`config.mk`:
```
export PLATFORM = asap7
export DESIGN_NAME = tt_logic_tester
export DESIGN_NICKNAME = d
export VERILOG_FILES = /design/src/rtl/tt_logic_tester.sv
export SDC_FILE = /design/constraint.sdc
export NUM_CORES = 1
export LEC_CHECK = 0
export BUFFER_PORTS_ARGS = -buffer_cell BUFx2_ASAP7_75t_R
export CORE_MARGIN = 1
export CORE_UTILIZATION = 50
export CORNER = BC
export DETAILED_ROUTE_END_ITERATION = 6
export GPL_TIMING_DRIVEN = 0
export MAX_ROUTING_LAYER = M5
export PLACE_DENSITY = 0.76
export SLEW_MARGIN = 20
export SYNTH_ARGS = -nofsm -noshare
export SYNTH_HDL_FRONTEND = slang
export SYNTH_SLANG_ARGS = --single-unit
```
`constraint.sdc`:
```
# times in ps, capacitances in fF
create_clock -name io_in -period 160 [get_ports io_in]
set_input_delay 8 -clock io_in [delete_from_list [all_inputs] [get_ports io_in]]
set_output_delay 8 -clock io_in [all_outputs]
set_load 5 [all_outputs]
```
`src/rtl/tt_logic_tester.sv`:
```
`default_nettype none
// ============================================================================
//  Module      : tt_logic_tester
//  Description : Exhaustive tester for the 3-input gate y = a | (b & c).
//                Sweeps vec 0..7, holds each vector settle+1 cycles, samples
//                the gate response on the last hold cycle and keeps a
//                saturating 2-bit error count. Clock and active-low
//                synchronous reset arrive on io_in[0] and io_in[1].
//                Optional build macro TT_TESTER_LOOP_EN: io_in[6] makes the
//                tester re-run the sweep continuously from DONE.
//  Revision    : 1.0 - initial release
// ============================================================================
module tt_logic_tester (
    input  wire  [7:0] io_in,
    output logic [7:0] io_out
);

    typedef enum logic [1:0] {
        ST_IDLE = 2'd0,
        ST_RUN  = 2'd1,
        ST_DONE = 2'd2
    } state_t;

    // Pin breakout
    logic       clk;
    logic       rst_n;
    logic       w_start;
    logic       w_resp;
    logic [1:0] w_settle;
    logic       w_loop;

    assign clk      = io_in[0];
    assign rst_n    = io_in[1];
    assign w_start  = io_in[2];
    assign w_resp   = io_in[3];
    assign w_settle = io_in[5:4];
    assign w_loop   = io_in[6];

    state_t     r_state;
    logic       r_start_q;
    logic       r_armed;
    logic [1:0] r_settle;
    logic [1:0] r_hold;
    logic [2:0] r_vec;
    logic [1:0] r_err;
    logic       r_busy;
    logic       r_done;
    logic       r_pass;

    logic       w_start_edge;
    logic       w_restart;
    logic       w_launch;
    logic       w_exp;
    logic       w_mismatch;
    logic [1:0] w_err_next;
    logic       w_last_hold;

    // r_armed blocks a start level that was already high across reset release
    assign w_start_edge = w_start & ~r_start_q & r_armed;

`ifdef TT_TESTER_LOOP_EN
    assign w_restart = w_start_edge | w_loop;
    logic w_unused_ok;
    assign w_unused_ok = io_in[7];
`else
    assign w_restart = w_start_edge;
    logic w_unused_ok;
    assign w_unused_ok = &{io_in[7], w_loop};
`endif

    // A new sweep starts from IDLE on a start edge, or from DONE on a restart
    assign w_launch = ((r_state == ST_IDLE) && w_start_edge) ||
                      ((r_state == ST_DONE) && w_restart);

    // Reference gate and saturating error update for the current vector
    assign w_exp       = r_vec[0] | (r_vec[1] & r_vec[2]);
    assign w_mismatch  = (w_resp != w_exp);
    assign w_err_next  = (w_mismatch && (r_err != 2'd3)) ? (r_err + 2'd1) : r_err;
    assign w_last_hold = (r_hold == r_settle);

    // Start level history and re-arm tracking for edge detection
    always_ff @(posedge clk) begin
        if (!rst_n) begin
            r_start_q <= 1'b0;
            r_armed   <= ~w_start;
        end else begin
            r_start_q <= w_start;
            if (!w_start) begin
                r_armed <= 1'b1;
            end
        end
    end

    // Sweep controller: state, stimulus vector, hold timer, error count, flags
    always_ff @(posedge clk) begin
        if (!rst_n) begin
            r_state  <= ST_IDLE;
            r_settle <= 2'd0;
            r_hold   <= 2'd0;
            r_vec    <= 3'd0;
            r_err    <= 2'd0;
            r_busy   <= 1'b0;
            r_done   <= 1'b0;
            r_pass   <= 1'b0;
        end else if (w_launch) begin
            r_state  <= ST_RUN;
            r_settle <= w_settle;
            r_hold   <= 2'd0;
            r_vec    <= 3'd0;
            r_err    <= 2'd0;
            r_busy   <= 1'b1;
            r_done   <= 1'b0;
            r_pass   <= 1'b0;
        end else begin
            case (r_state)
                ST_IDLE: begin
                    r_busy <= 1'b0;
                    r_done <= 1'b0;
                    r_pass <= 1'b0;
                end
                ST_RUN: begin
                    if (w_last_hold) begin
                        r_err <= w_err_next;
                        if (r_vec == 3'd7) begin
                            r_state <= ST_DONE;
                            r_busy  <= 1'b0;
                            r_done  <= 1'b1;
                            r_pass  <= (w_err_next == 2'd0);
                        end else begin
                            r_vec  <= r_vec + 3'd1;
                            r_hold <= 2'd0;
                        end
                    end else begin
                        r_hold <= r_hold + 2'd1;
                    end
                end
                ST_DONE: begin
                    // vec, err_cnt and pass hold until restart or reset
                    r_done <= 1'b1;
                end
                default: begin
                    r_state <= ST_IDLE;
                    r_busy  <= 1'b0;
                    r_done  <= 1'b0;
                    r_pass  <= 1'b0;
                end
            endcase
        end
    end

    assign io_out = {r_err, r_pass, r_done, r_busy, r_vec};

endmodule : tt_logic_tester
`default_nettype wire

```
---- Word level (Yosys, flattened, before mapping) ----
Index checks and enable logic that the tools add are counted.
word-level totals
  output and inout bits ................... 8
  input port bits ......................... 8
  register bits after elaboration ......... 16
operators by class
  multiplexer cells ....................... 19
  bitwise logic cells ..................... 10
  eq/ne operators ......................... 14
  reduce and logical (&&, ||, !) cells .... 16
  add/sub/neg operators ................... 3
operators with widths
  cell                   number
  $reduce_and A3 Y1      5
  $ne A2 B2 Y1 const B   6
  $mux W1                10
  $mux W2                5
  $ne A3 B3 Y1 const B   2
  $not A1 Y1             6
  $pmux W1 S2            3
  $reduce_and A2 Y1      3
  $add A2 B1 Y2 const B  2
  $logic_not A2 Y1       2
  $pmux W2 S2            1
  $reduce_or A2 Y1       2
  $add A3 B1 Y3 const B  1
  $and A1 B1 Y1          3
  $eq A3 B3 Y1 const B   1
  $logic_and A1 B1 Y1    3
  $eq A2 B1 Y1 const B   1
  $eq A2 B2 Y1           1
  $eq A2 B2 Y1 const B   1
  $ne A2 B1 Y1 const B   1
  $logic_or A1 B1 Y1     1
  $ne A1 B1 Y1           1
  $or A1 B1 Y1           1

---- Depth between registers and ports, before layout ----
Gate-level depths: netlist (run 1).
  depth in word-level cells ............... 9
  gate-level depth with buffers ........... 6
  depth with buffers taken out ............ 4

---- Worst setup path after synthesis (run 1) ----
OpenSTA, ideal clock, no wires.
  kind .................................... register -> register
  start point ............................. reg r_hold[0]
  end point ............................... reg r_vec[1]
  arrival ................................. 154.2 ps
  path buffers ............................ 2
  data required time ...................... 154.3 ps
  clock period less this slack ............ 159.8 ps
  cell stages (with the launch flop) ...... 7
  path slack .............................. 0.2 ps
  path through ............................ DFFHQNx1 > BUFx6f > XOR2x1 > OR4x1 > BUFx6f > OR4x1 > AND3x2
on the way
  cells in the longest elaborated chain, start to end .. 2
RTL lines
  what                                line  source
  start: declaration                  43    logic [1:0] r_hold;
  start signal: assignment            134   r_hold <= r_hold + 2'd1;
  $eq A2 B2 Y1                        79    assign w_last_hold = (r_hold == r_settle);
  $reduce_and A3 Y1 (no source line)  n/a
  end signal: assignment              130   r_vec <= r_vec + 3'd1;
  end: declaration                    44    logic [2:0] r_vec;
Every way passes these cells.
A chain may end at the register's enable or synchronous reset.

---- Worst setup path in the final report (run 1) ----
  start point ............................. reg r_hold[0]
  end point ............................... reg r_vec[2]
Same word-level chain as after synthesis.

==> flow_summary.ini, run 1 <==
[run_status]
status = finished, violations left
failed_checks = negative hold slack

[power_and_ir_drop]
power.total_w = 0.00120
power_leakage_nw = 12.2
power-per-cell-area_nw_per_um2 = 64600
peakVddDrop_mv = 21.3

[critical_path]
r2r_setup_slack_ps = 4
required_ps = 188
crit_type = reg2reg
arrival_ps = 184
end_kind = register
start_kind = register
path_max_fanout = 8

[timing]
skew_ps = 3.63
setup_viol = 0
layout_worst_path_cycle_share = 0.978
fin_hold_ws_ps = -18.3
final.min_clock_period_ps = 156
worstMarginPinSlew_ps = 38.1
rsz0062_at_grt = true
fmax_ghz = 6.39
hold_viol = 3
slew_headroom = 0.881
fin_setup_tns_ps = 0
slew_violations = 0

[finish]
num-nets-final = 151
final_cell_count_no_fill = 186
drive_gt1_frac = 0.580
num_antenna_cells = 0
final_cell_mix = 30 x BUFx2, 16 x BUFx3, 15 x DFFHQNx1, 13 x INVx1
n_fill_cell = 102
syn_to_final_growth_pct = 47.1
mostFrequentLayoutCell = BUFx2

[global_routing]
grt_overflow = 0
grt_pass1_wl_um = 484
grt.total_usage = 0.123
grt_pass1_vias = 1399
grt_max_degree = 10

[floorplanning]
core_area_um2 = 24.1
fp.dieW_um = 7.03
rows = 18
die_area_um2 = 49.4
ios = 16
die_y_um = 7.03
start_util = 0.523

[synth]
ys_warn_count = 1
synth.yosys.seq_area_share = 0.370
syn_area_um2 = 12.6
synthesis.instances = 97
synth_seq_cells = 16
synth_fp_nets = 105
synth_cell_types = 28
syn_area_per_cell_um2 = 0.130

[routing]
routed-wl-m4_um = 43
via_count = 1134
drt_wl_total_um = 296
drt_iter0_drc = 32
vias_per_cell = 6.10
drc_errors = 0
drt_pass1_iterations = 2
detail-route-antenna-nets = 0
wl_per_cell_um = 1.59
wl_m2_um = 91
wl_m3_um = 123

[placement]
finalWeightedCongestion = 0.516
io_buffers = 8
dp.cells = 141
dp_hpwl_um = 141

[clock_network]
clock_latency_ps = 35
cts_tree = built
clk_pin_slew_ps = 24
ctsHoldBuffers = 0

[job]
cap_viol_max_count = 0

[hold_path]
hold_class = clk2reg
-- sequential cells by signal, summed over array words and instances (netlist names) --
name and cells:
r_armed 1, r_start_q 1, r_state 2, r_settle 2
r_pass 1, r_hold 2, r_vec 3, r_busy 1
r_err 2, r_done 1
-- metal layers --
layer | vias to the layer above | track usage | share of wire
M6 | 0 | - | 0
M1 | 424 | - | -
M3 | 112 | 0.0963 | 0.42
M7 | - | - | 0
M2 | 532 | 0.105 | 0.31
M4 | 66 | 0.124 | 0.15
M5 | 0 | 0.179 | 0.13
-- synthesized netlist by cell type (all sizes together) --
cell,n,area share
AND4,3,0.024
AO31,1,0.018
INV,14,0.048
AO32,1,0.0092
DFFHQN,16,0.37
OAI21,2,0.018
AO221,1,0.012
OR3,5,0.036
OA211,3,0.028
OA221,1,0.018
OA31,1,0.017
NOR2,1,0.0069
OR4,4,0.033
AND2,5,0.035
AND3,3,0.023
OA21,5,0.040
XNOR2,2,0.025
AO21,6,0.042
BUF,7,0.054
XOR2,3,0.039
NAND2,8,0.055
AOI21,5,0.046
-- what timing repair did --
item,in CTS,in global routing
setup endpoints to repair,16,11
gates resized for setup,17,4
setup buffers,9,4
pin swaps,1,3
-- final timing paths --
check	startpoint	endpoint	depth (start not counted)
worst max-delay path	r_hold[0]	r_vec[2]	5
worst min-delay path	io_in[5]	r_settle[1]	1
worst max register to register	r_hold[0]	r_vec[2]	5
worst min register to register	r_err[1]	r_err[1]	1
-- worst max-delay path, stage by stage (launching register included) --
cell and delay, ps:
DFFHQNx1 46, XOR2x1 23, OR4x1 31, BUFx6f 17, OR3x1 23, AOI21x1 9
-- power by group --
| part | switching, W | internal [W] |
|---|---|---|
| combinational | 0 | 0 |
| clock | 0.000442 | 0.000569 |
| sequential | 0 | 0.000188 |
| total | 0.000442 | 0.000757 |
-- metrics by stage --
step	area, um^2	setup WS [ps]	utilization
2_1_floorplan	12.7	-4.32	-
3_3_place_gp	14.4	-4.35	0.595
3_5_place_dp	14.4	-4.39	0.595
4_1_cts	18.4	0.119	0.761
5_1_grt	18.6	-2.41	0.769
6_report	18.6	3.55	0.769
-- kinds of logic after synthesis --
logic type | Yosys count | share of synthesized area
xor gates and xnor gates | 5 | 0.0647
AOI/OAI and AO/OA | 26 | 0.249
and+or+nand+nor | 29 | 0.214
buffers and inverters | 21 | 0.103
DFF | 16 | 0.370
-- area by class of cell --
cell class | count | area [um^2] | share of cell area
inverter | 13 | 0.569 | 0.0306
buffer | 6 | 0.539 | 0.0290
multi-input combinational | 60 | 6.72 | 0.362
tap | 36 | 1.05 | 0.0565
sequential | 16 | 4.68 | 0.252
clock inverter | 6 | 0.714 | 0.0385
clock buffer | 33 | 3.02 | 0.162
timing repair buffer | 16 | 1.28 | 0.0691
(Power assumes the default switching activity.)
==> run 2, diff against run 1 <==
--- a/config.mk
+++ b/config.mk
@@ -5,12 +5,15 @@
 export SDC_FILE = /design/constraint.sdc
 export NUM_CORES = 1
 export LEC_CHECK = 0
+export ABC_AREA = 1
+export ABC_CLOCK_PERIOD_IN_PS = 160
 export BUFFER_PORTS_ARGS = -buffer_cell BUFx2_ASAP7_75t_R
 export CORE_MARGIN = 1
 export CORE_UTILIZATION = 50
 export CORNER = BC
 export DETAILED_ROUTE_END_ITERATION = 6
 export GPL_TIMING_DRIVEN = 0
+export HOLD_SLACK_MARGIN = 15.0
 export MAX_ROUTING_LAYER = M5
 export PLACE_DENSITY = 0.76
 export SLEW_MARGIN = 20
==> run 2 against run 1 <==
Setup slack got worse by 9.4 ps. Non-clock buffer count fell by 3. Wire length fell by 2.0%. Synthesized cell count rose by 2.1%. Via count did not move. Sequential share of layout area fell by 1.5 points. Register-to-register slack got worse by 5 ps. The run ends with negative hold slack, negative setup slack unresolved. Critical path depth rose by 5. Sequential power barely moved. First-iteration DRC count fell by 41%. Synthesized area rose by 4.4%. Highest routed layer unchanged.
==> flow_summary.ini, run 2 <==
[run_status]
status = finished, violations left
failed_checks = negative hold slack, negative setup slack

[finish]
drive_gt1_frac = 0.572
syn_to_final_growth_pct = 51.3
num-nets-final = 171
largest_register_ffs = 3
final_cell_mix = 30 x BUFx2, 17 x INVx1, 13 x BUFx3, 12 x DFFHQNx1, 11 x INVx3
mostFrequentLayoutCell = BUFx2
n_fill_cell = 114
fin_util = 0.809
num_antenna_cells = 0
largest_register = r_vec

[job]
cap_viol_max_count = 0

[routing]
wl_per_cell_um = 1.44
vias_per_cell = 5.61
via_count = 1134
detail-route-antenna-nets = 0
drt_wl_total_um = 290
drt_iter0_drc = 19
drc_errors = 0
drt_pass1_iterations = 3

[synth]
synthFlopType = DFFHQNx1
synth.most_common_cell = DFFHQNx1
synth_seq_cells = 16
ys_warn_count = 1
async_flop_share = 0
yosysTopAreaCell = DFFHQNx1
synth_common_cells = 16 x DFFHQNx1, 13 x INVx1, 10 x AOI21x1
synth_cell_types = 22
ys_top_cells_by_area = DFFHQNx1 35%, AOI21x1 8.8%, NOR2x1 5.3%
yosysTopAreaCellShare = 0.354
synth.yosys.seq_area_share = 0.354
synth_fp_nets = 107
syn_area_per_cell_um2 = 0.133
syn_area_um2 = 13.2
synthesis.instances = 99

[placement]
io_buffers = 8
finalWeightedCongestion = 0.531
dp_slack_ps = -14.5
dp_hpwl_um = 143

[global_routing]
grt_pass1_vias = 1522
grt_pass1_wl_um = 457
grt_max_degree = 9
grt_overflow = 0
grt.total_usage = 0.120

[floorplanning]
start_util = 0.534
die_y_um = 7.13
fp.dieW_um = 7.13
ios = 16
die_area_um2 = 50.9
rows = 18
core_area_um2 = 24.7

[timing]
hold_viol = 3
skew_ps = 2.33
rsz0062_at_grt = true
worstMarginPinSlew_ps = 42.5
slew_violations = 0
layout_setup_ws_ps = -5.89
setup_viol = 8
slew_headroom = 0.867
fin_hold_ws_ps = -21.1

[critical_path]
crit_type = clk2reg
arrival_ps = 191
reg2reg_depth = 8
path_max_fanout = 2
end_kind = register
start_kind = clock port
required_ps = 185

[clock_network]
clock_latency_ps = 32
clk_pin_slew_ps = 20
ctsHoldBuffers = 0
cts_tree = built

[hold_path]
hold_class = clk2reg
hold_path_depth = 1

[power_and_ir_drop]
power-per-cell-area_nw_per_um2 = 65500
power_leakage_nw = 12.7
peakVddDrop_mv = 28.7
==> run 2: area by class of cell <==
| type | count | area (um^2) | share of cell area |
|---|---|---|---|
| Tap cell | 36 | 1.05 | 0.0526 |
| Clock buffer | 32 | 3.02 | 0.151 |
| Multi-Input combinational cell | 64 | 7.55 | 0.379 |
| Timing Repair Buffer | 16 | 1.34 | 0.0673 |
| Inverter | 13 | 0.700 | 0.0351 |
| Clock inverter | 22 | 1.34 | 0.0673 |
| Sequential cell | 16 | 4.72 | 0.237 |
| Buffer | 3 | 0.219 | 0.0110 |
==> run 2: cells by family after synthesis <==
family	count (synthesis)	synth area share
simple gates	31	0.259
flops	16	0.354
buf+inv	19	0.0819
compound gates	25	0.206
xor+xnor	8	0.0996
==> run 2: power by group <==
group | switching (W) | leakage [nW] | internal [W]
sequential | 0 | 2.20 | 0.000188
clock | 0.000528 | 5.45 | 0.000589
combinational | 0 | 5.02 | 0
total | 0.000528 | 12.7 | 0.000777
==> run 2: repair_timing <==
action | 4_1_cts | 5_1_grt
resized for setup | 16 | 8
setup endpoints to repair | 17 | 16
setup buffers | 5 | 5
==> run 2: through the flow <==
stage	power (W)	setup TNS (ps)	hold slack, ps	area, um^2	cells
final	0.00131	-22.4	-21.1	19.9	202
after floorplan	0.000558	-14.4	-5.41	13.3	99
after global routing	0.00136	-43.8	-21.9	19.9	202
after CTS	0.00124	-10.4	-21.2	19.3	197
after detailed placement	0.000558	-14.5	-5.41	14.9	143
after global placement	0.000558	-14.5	-5.41	14.9	143
==> run 2: routing by layer <==
layer  wire [um]  track usage
M3           128       0.0937
M6             0            -
M5            39        0.194
M7             0            -
M4            48        0.136
M2            74       0.0722
==> run 2: final timing paths <==
check / from / end / slack, ps
worst min register to register: r_armed / r_armed / 48
worst min-delay path: io_in[5] / r_settle[1] / -21
worst max register to register: r_state[0] / r_vec[1] / -2
worst max-delay path: io_in[2] / r_hold[0] / -6
==> run 2: worst max-delay path, cell delays in order <==
cell and delay, ps:
BUFx12f 10, AND2x4 12, AND2x4 13, BUFx6f 12
NOR2x2 6, BUFx3 13, BUFx6f 12, INVx3 4
AO21x2 20, NOR2x2 7
==> run 3, diff against run 2 <==
--- a/config.mk
+++ b/config.mk
@@ -11,6 +11,7 @@
 export CORE_MARGIN = 1
 export CORE_UTILIZATION = 50
 export CORNER = BC
+export CTS_BUF_LIST = BUFx16f_ASAP7_75t_R
 export DETAILED_ROUTE_END_ITERATION = 6
 export GPL_TIMING_DRIVEN = 0
 export HOLD_SLACK_MARGIN = 15.0
==> run 3 against run 2 <==
Synthesized area did not move. The flow now stops in 4_1_cts. Synthesized cell count stayed put.
==> flow_summary.ini, run 3 <==
[placement]
placed_cell_area_um2 = 14.9
finalWeightedCongestion = 0.531
dp.cells = 143
io_buffers = 8
dp_hpwl_um = 143

[synth]
ys_top_cells_by_area = DFFHQNx1 35%, AOI21x1 8.8%, NOR2x1 5.3%
synthesis.instances = 99
synth_common_cells = 16 x DFFHQNx1, 13 x INVx1, 10 x AOI21x1
syn_area_per_cell_um2 = 0.133
async_flop_share = 0
yosysTopAreaCell = DFFHQNx1
synth_cell_types = 22
synth_seq_cells = 16
synth.yosys.seq_area_share = 0.354
synthFlopType = DFFHQNx1
ys_warn_count = 1
syn_area_um2 = 13.2
synth_fp_nets = 107
yosysTopAreaCellShare = 0.354
synth.most_common_cell = DFFHQNx1

[floorplanning]
fp.dieW_um = 7.13
start_util = 0.534
ios = 16
die_y_um = 7.13
rows = 18

[run_status]
error = [ERROR DPL-0038] Utilization greater than 100%, impossible to legalize
status = stopped before the end
stop_stage = 4_1_cts
==> run 3: cell counts after synthesis <==
Identical to the previous run, type by type.
==> run 3: cell families after synthesis <==
logic type,Yosys count,share of synthesized area
simple gates,31,0.259
compound gates,25,0.206
buf+inv,19,0.0819
flops,16,0.354
xor+xnor,8,0.0996
==> run 3: stage by stage <==
stage          hold slack (ps)  setup slack [ps]  utilization
2_1_floorplan            -5.41             -14.4            -
3_3_place_gp             -5.41             -14.5        0.603
3_5_place_dp             -5.41             -14.5        0.603
==> run 4, diff against run 3 <==
==> config.mk (replaced) <==
export PLATFORM = asap7
export DESIGN_NAME = tt_logic_tester
export DESIGN_NICKNAME = d
export VERILOG_FILES = /design/src/rtl/tt_logic_tester.sv
export SDC_FILE = /design/constraint.sdc
export NUM_CORES = 1
export LEC_CHECK = 0
export ABC_AREA = 1
export ABC_CLOCK_PERIOD_IN_PS = 208
export BUFFER_PORTS_ARGS = -buffer_cell BUFx2_ASAP7_75t_R
export CORE_AREA = 1 1 9.1 9.3
export CORNER = BC
export DETAILED_ROUTE_END_ITERATION = 6
export DIE_AREA = 0 0 10.1 10.3
export GPL_TIMING_DRIVEN = 0
export PLACE_DENSITY_LB_ADDON = 0.15
export SLEW_MARGIN = 20
export SYNTH_ARGS = -nofsm -noshare
export SYNTH_HDL_FRONTEND = slang
export SYNTH_SLANG_ARGS = --single-unit
==> constraint.sdc (replaced) <==
# times in ps, capacitances in fF
create_clock -name io_in -period 208 [get_ports io_in]
set_input_delay 10.4 -clock io_in [delete_from_list [all_inputs] [get_ports io_in]]
set_output_delay 10.4 -clock io_in [all_outputs]
set_load 5 [all_outputs]
==> run 4 against run 3 <==
The flow now finishes, with violations (negative hold slack).
==> flow_summary.ini, run 4 (synthesized netlist as in run 2, its figures left out) <==
[global_routing]
grt.total_usage = 0.0435
grt_pass1_wl_um = 456
grt_pass1_vias = 1459
grt_overflow = 0
grt_max_degree = 9

[timing]
slew_violations = 0
fin_setup_tns_ps = 0
rsz0062_at_grt = false
hold_viol = 3
worstMarginPinSlew_ps = 43.5
setup_viol = 0
fin_hold_ws_ps = -20.8
slew_headroom = 0.864
skew_ps = 2.15

[critical_path]
path_max_fanout = 3
required_ps = 233
start_kind = clock port
path_cells = BUFx2 > AND2x4 > AND2x4 > BUFx2 > NOR2x2 > BUFx3 > BUFx6f > INVx3 > AO21x2 > NOR2x2
slowest_stage = AO21x2
arrival_ps = 226
cpLargestDelayFamily = buffers and inverters
end_kind = register
cpPeakStageDelay_ps = 19
r2r_setup_slack_ps = 32
crit_type = clk2reg
path_buf_inv = 5

[clock_network]
clock_latency_ps = 33
cts_tree = built
ctsHoldBuffers = 0
clk_pin_slew_ps = 20

[finish]
mostFrequentLayoutCell = BUFx2
largest_register = r_vec
n_fill_cell = 352
final_cell_mix = 38 x BUFx2, 23 x INVx1, 16 x DFFHQNx1, 11 x INVx3, 10 x AOI21x1
num_antenna_cells = 0
num-nets-final = 163
syn_to_final_growth_pct = 46.2
drive_gt1_frac = 0.481
fin_util = 0.296
largest_register_ffs = 3

[floorplanning]
fp.dieW_um = 10.1
start_util = 0.202
die_y_um = 10.3
core_area_um2 = 65.2
ios = 16
die_area_um2 = 104
rows = 30

[power_and_ir_drop]
power_leakage_nw = 11.0
power-per-cell-area_nw_per_um2 = 47100
peakVddDrop_mv = 5.68

[hold_path]
hold_class = clk2reg

[routing]
drc_errors = 0
drt_pass1_iterations = 3
via_count = 1051
detail-route-antenna-nets = 0
drt_wl_total_um = 261
drt_iter0_drc = 50
wl_per_cell_um = 1.20
vias_per_cell = 4.82

[placement]
finalWeightedCongestion = 0.482
io_buffers = 8
dp_hpwl_um = 169

[run_status]
failed_checks = negative hold slack
status = finished, violations left

[job]
cap_viol_max_count = 0
-- run 4: layer usage --
layer  GRT usage  routed length (um)  vias up
M1             -                   -      419
M3        0.0392                 103      100
M7       0.00165                   1        -
M6       0.00449                   1        2
M5        0.0656                  24        2
M2        0.0397                  76      488
M4        0.0860                  54       40
-- run 4: worst paths after layout --
kind / start / end / cells after the start
max: io_in[2] / r_hold[0] / 10
min: io_in[4] / r_settle[0] / 1
max reg2reg: r_state[0] / r_hold[0] / 9
min reg2reg: r_armed / r_armed / 1
-- run 4: layout make-up --
cell class	count	area, um^2	share of cell area
Multi-Input combinational cell	64	7.49	0.389
Buffer	3	0.219	0.0113
Timing Repair Buffer	8	0.583	0.0303
Tap cell	60	1.75	0.0908
Clock buffer	32	2.61	0.135
Clock inverter	22	1.25	0.0651
Inverter	13	0.700	0.0363
Sequential cell	16	4.67	0.242
-- run 4: power breakdown --
group / switching, W / internal, W / total, W / leakage (nW)
combinational: 0 / 0 / 0.00000000409 / 4.09
clock: 0.000374 / 0.000390 / 0.000764 / 4.80
sequential: 0 / 0.000145 / 0.000145 / 2.12
-- run 4: timing repair --
action | CTS | global route
endpoints found under the setup margin | 11 | 0
resized for setup | 5 | 0
setup buffers | 2 | 0
-- run 4: per-stage QoR --
step                hold WS [ps]  instance area [um^2]  instances  power, W  worst slack (ps)
finish                     -20.8                  19.3        218  0.000908              6.85
global route               -21.9                  19.3        218  0.000960              3.33
CTS                        -21.7                  19.3        218  0.000915              7.63
detailed placement         -5.41                  15.5        167  0.000428              6.12
global placement           -5.41                  15.5        167  0.000428              6.14
floorplan                  -5.41                  13.2         99  0.000428              6.32
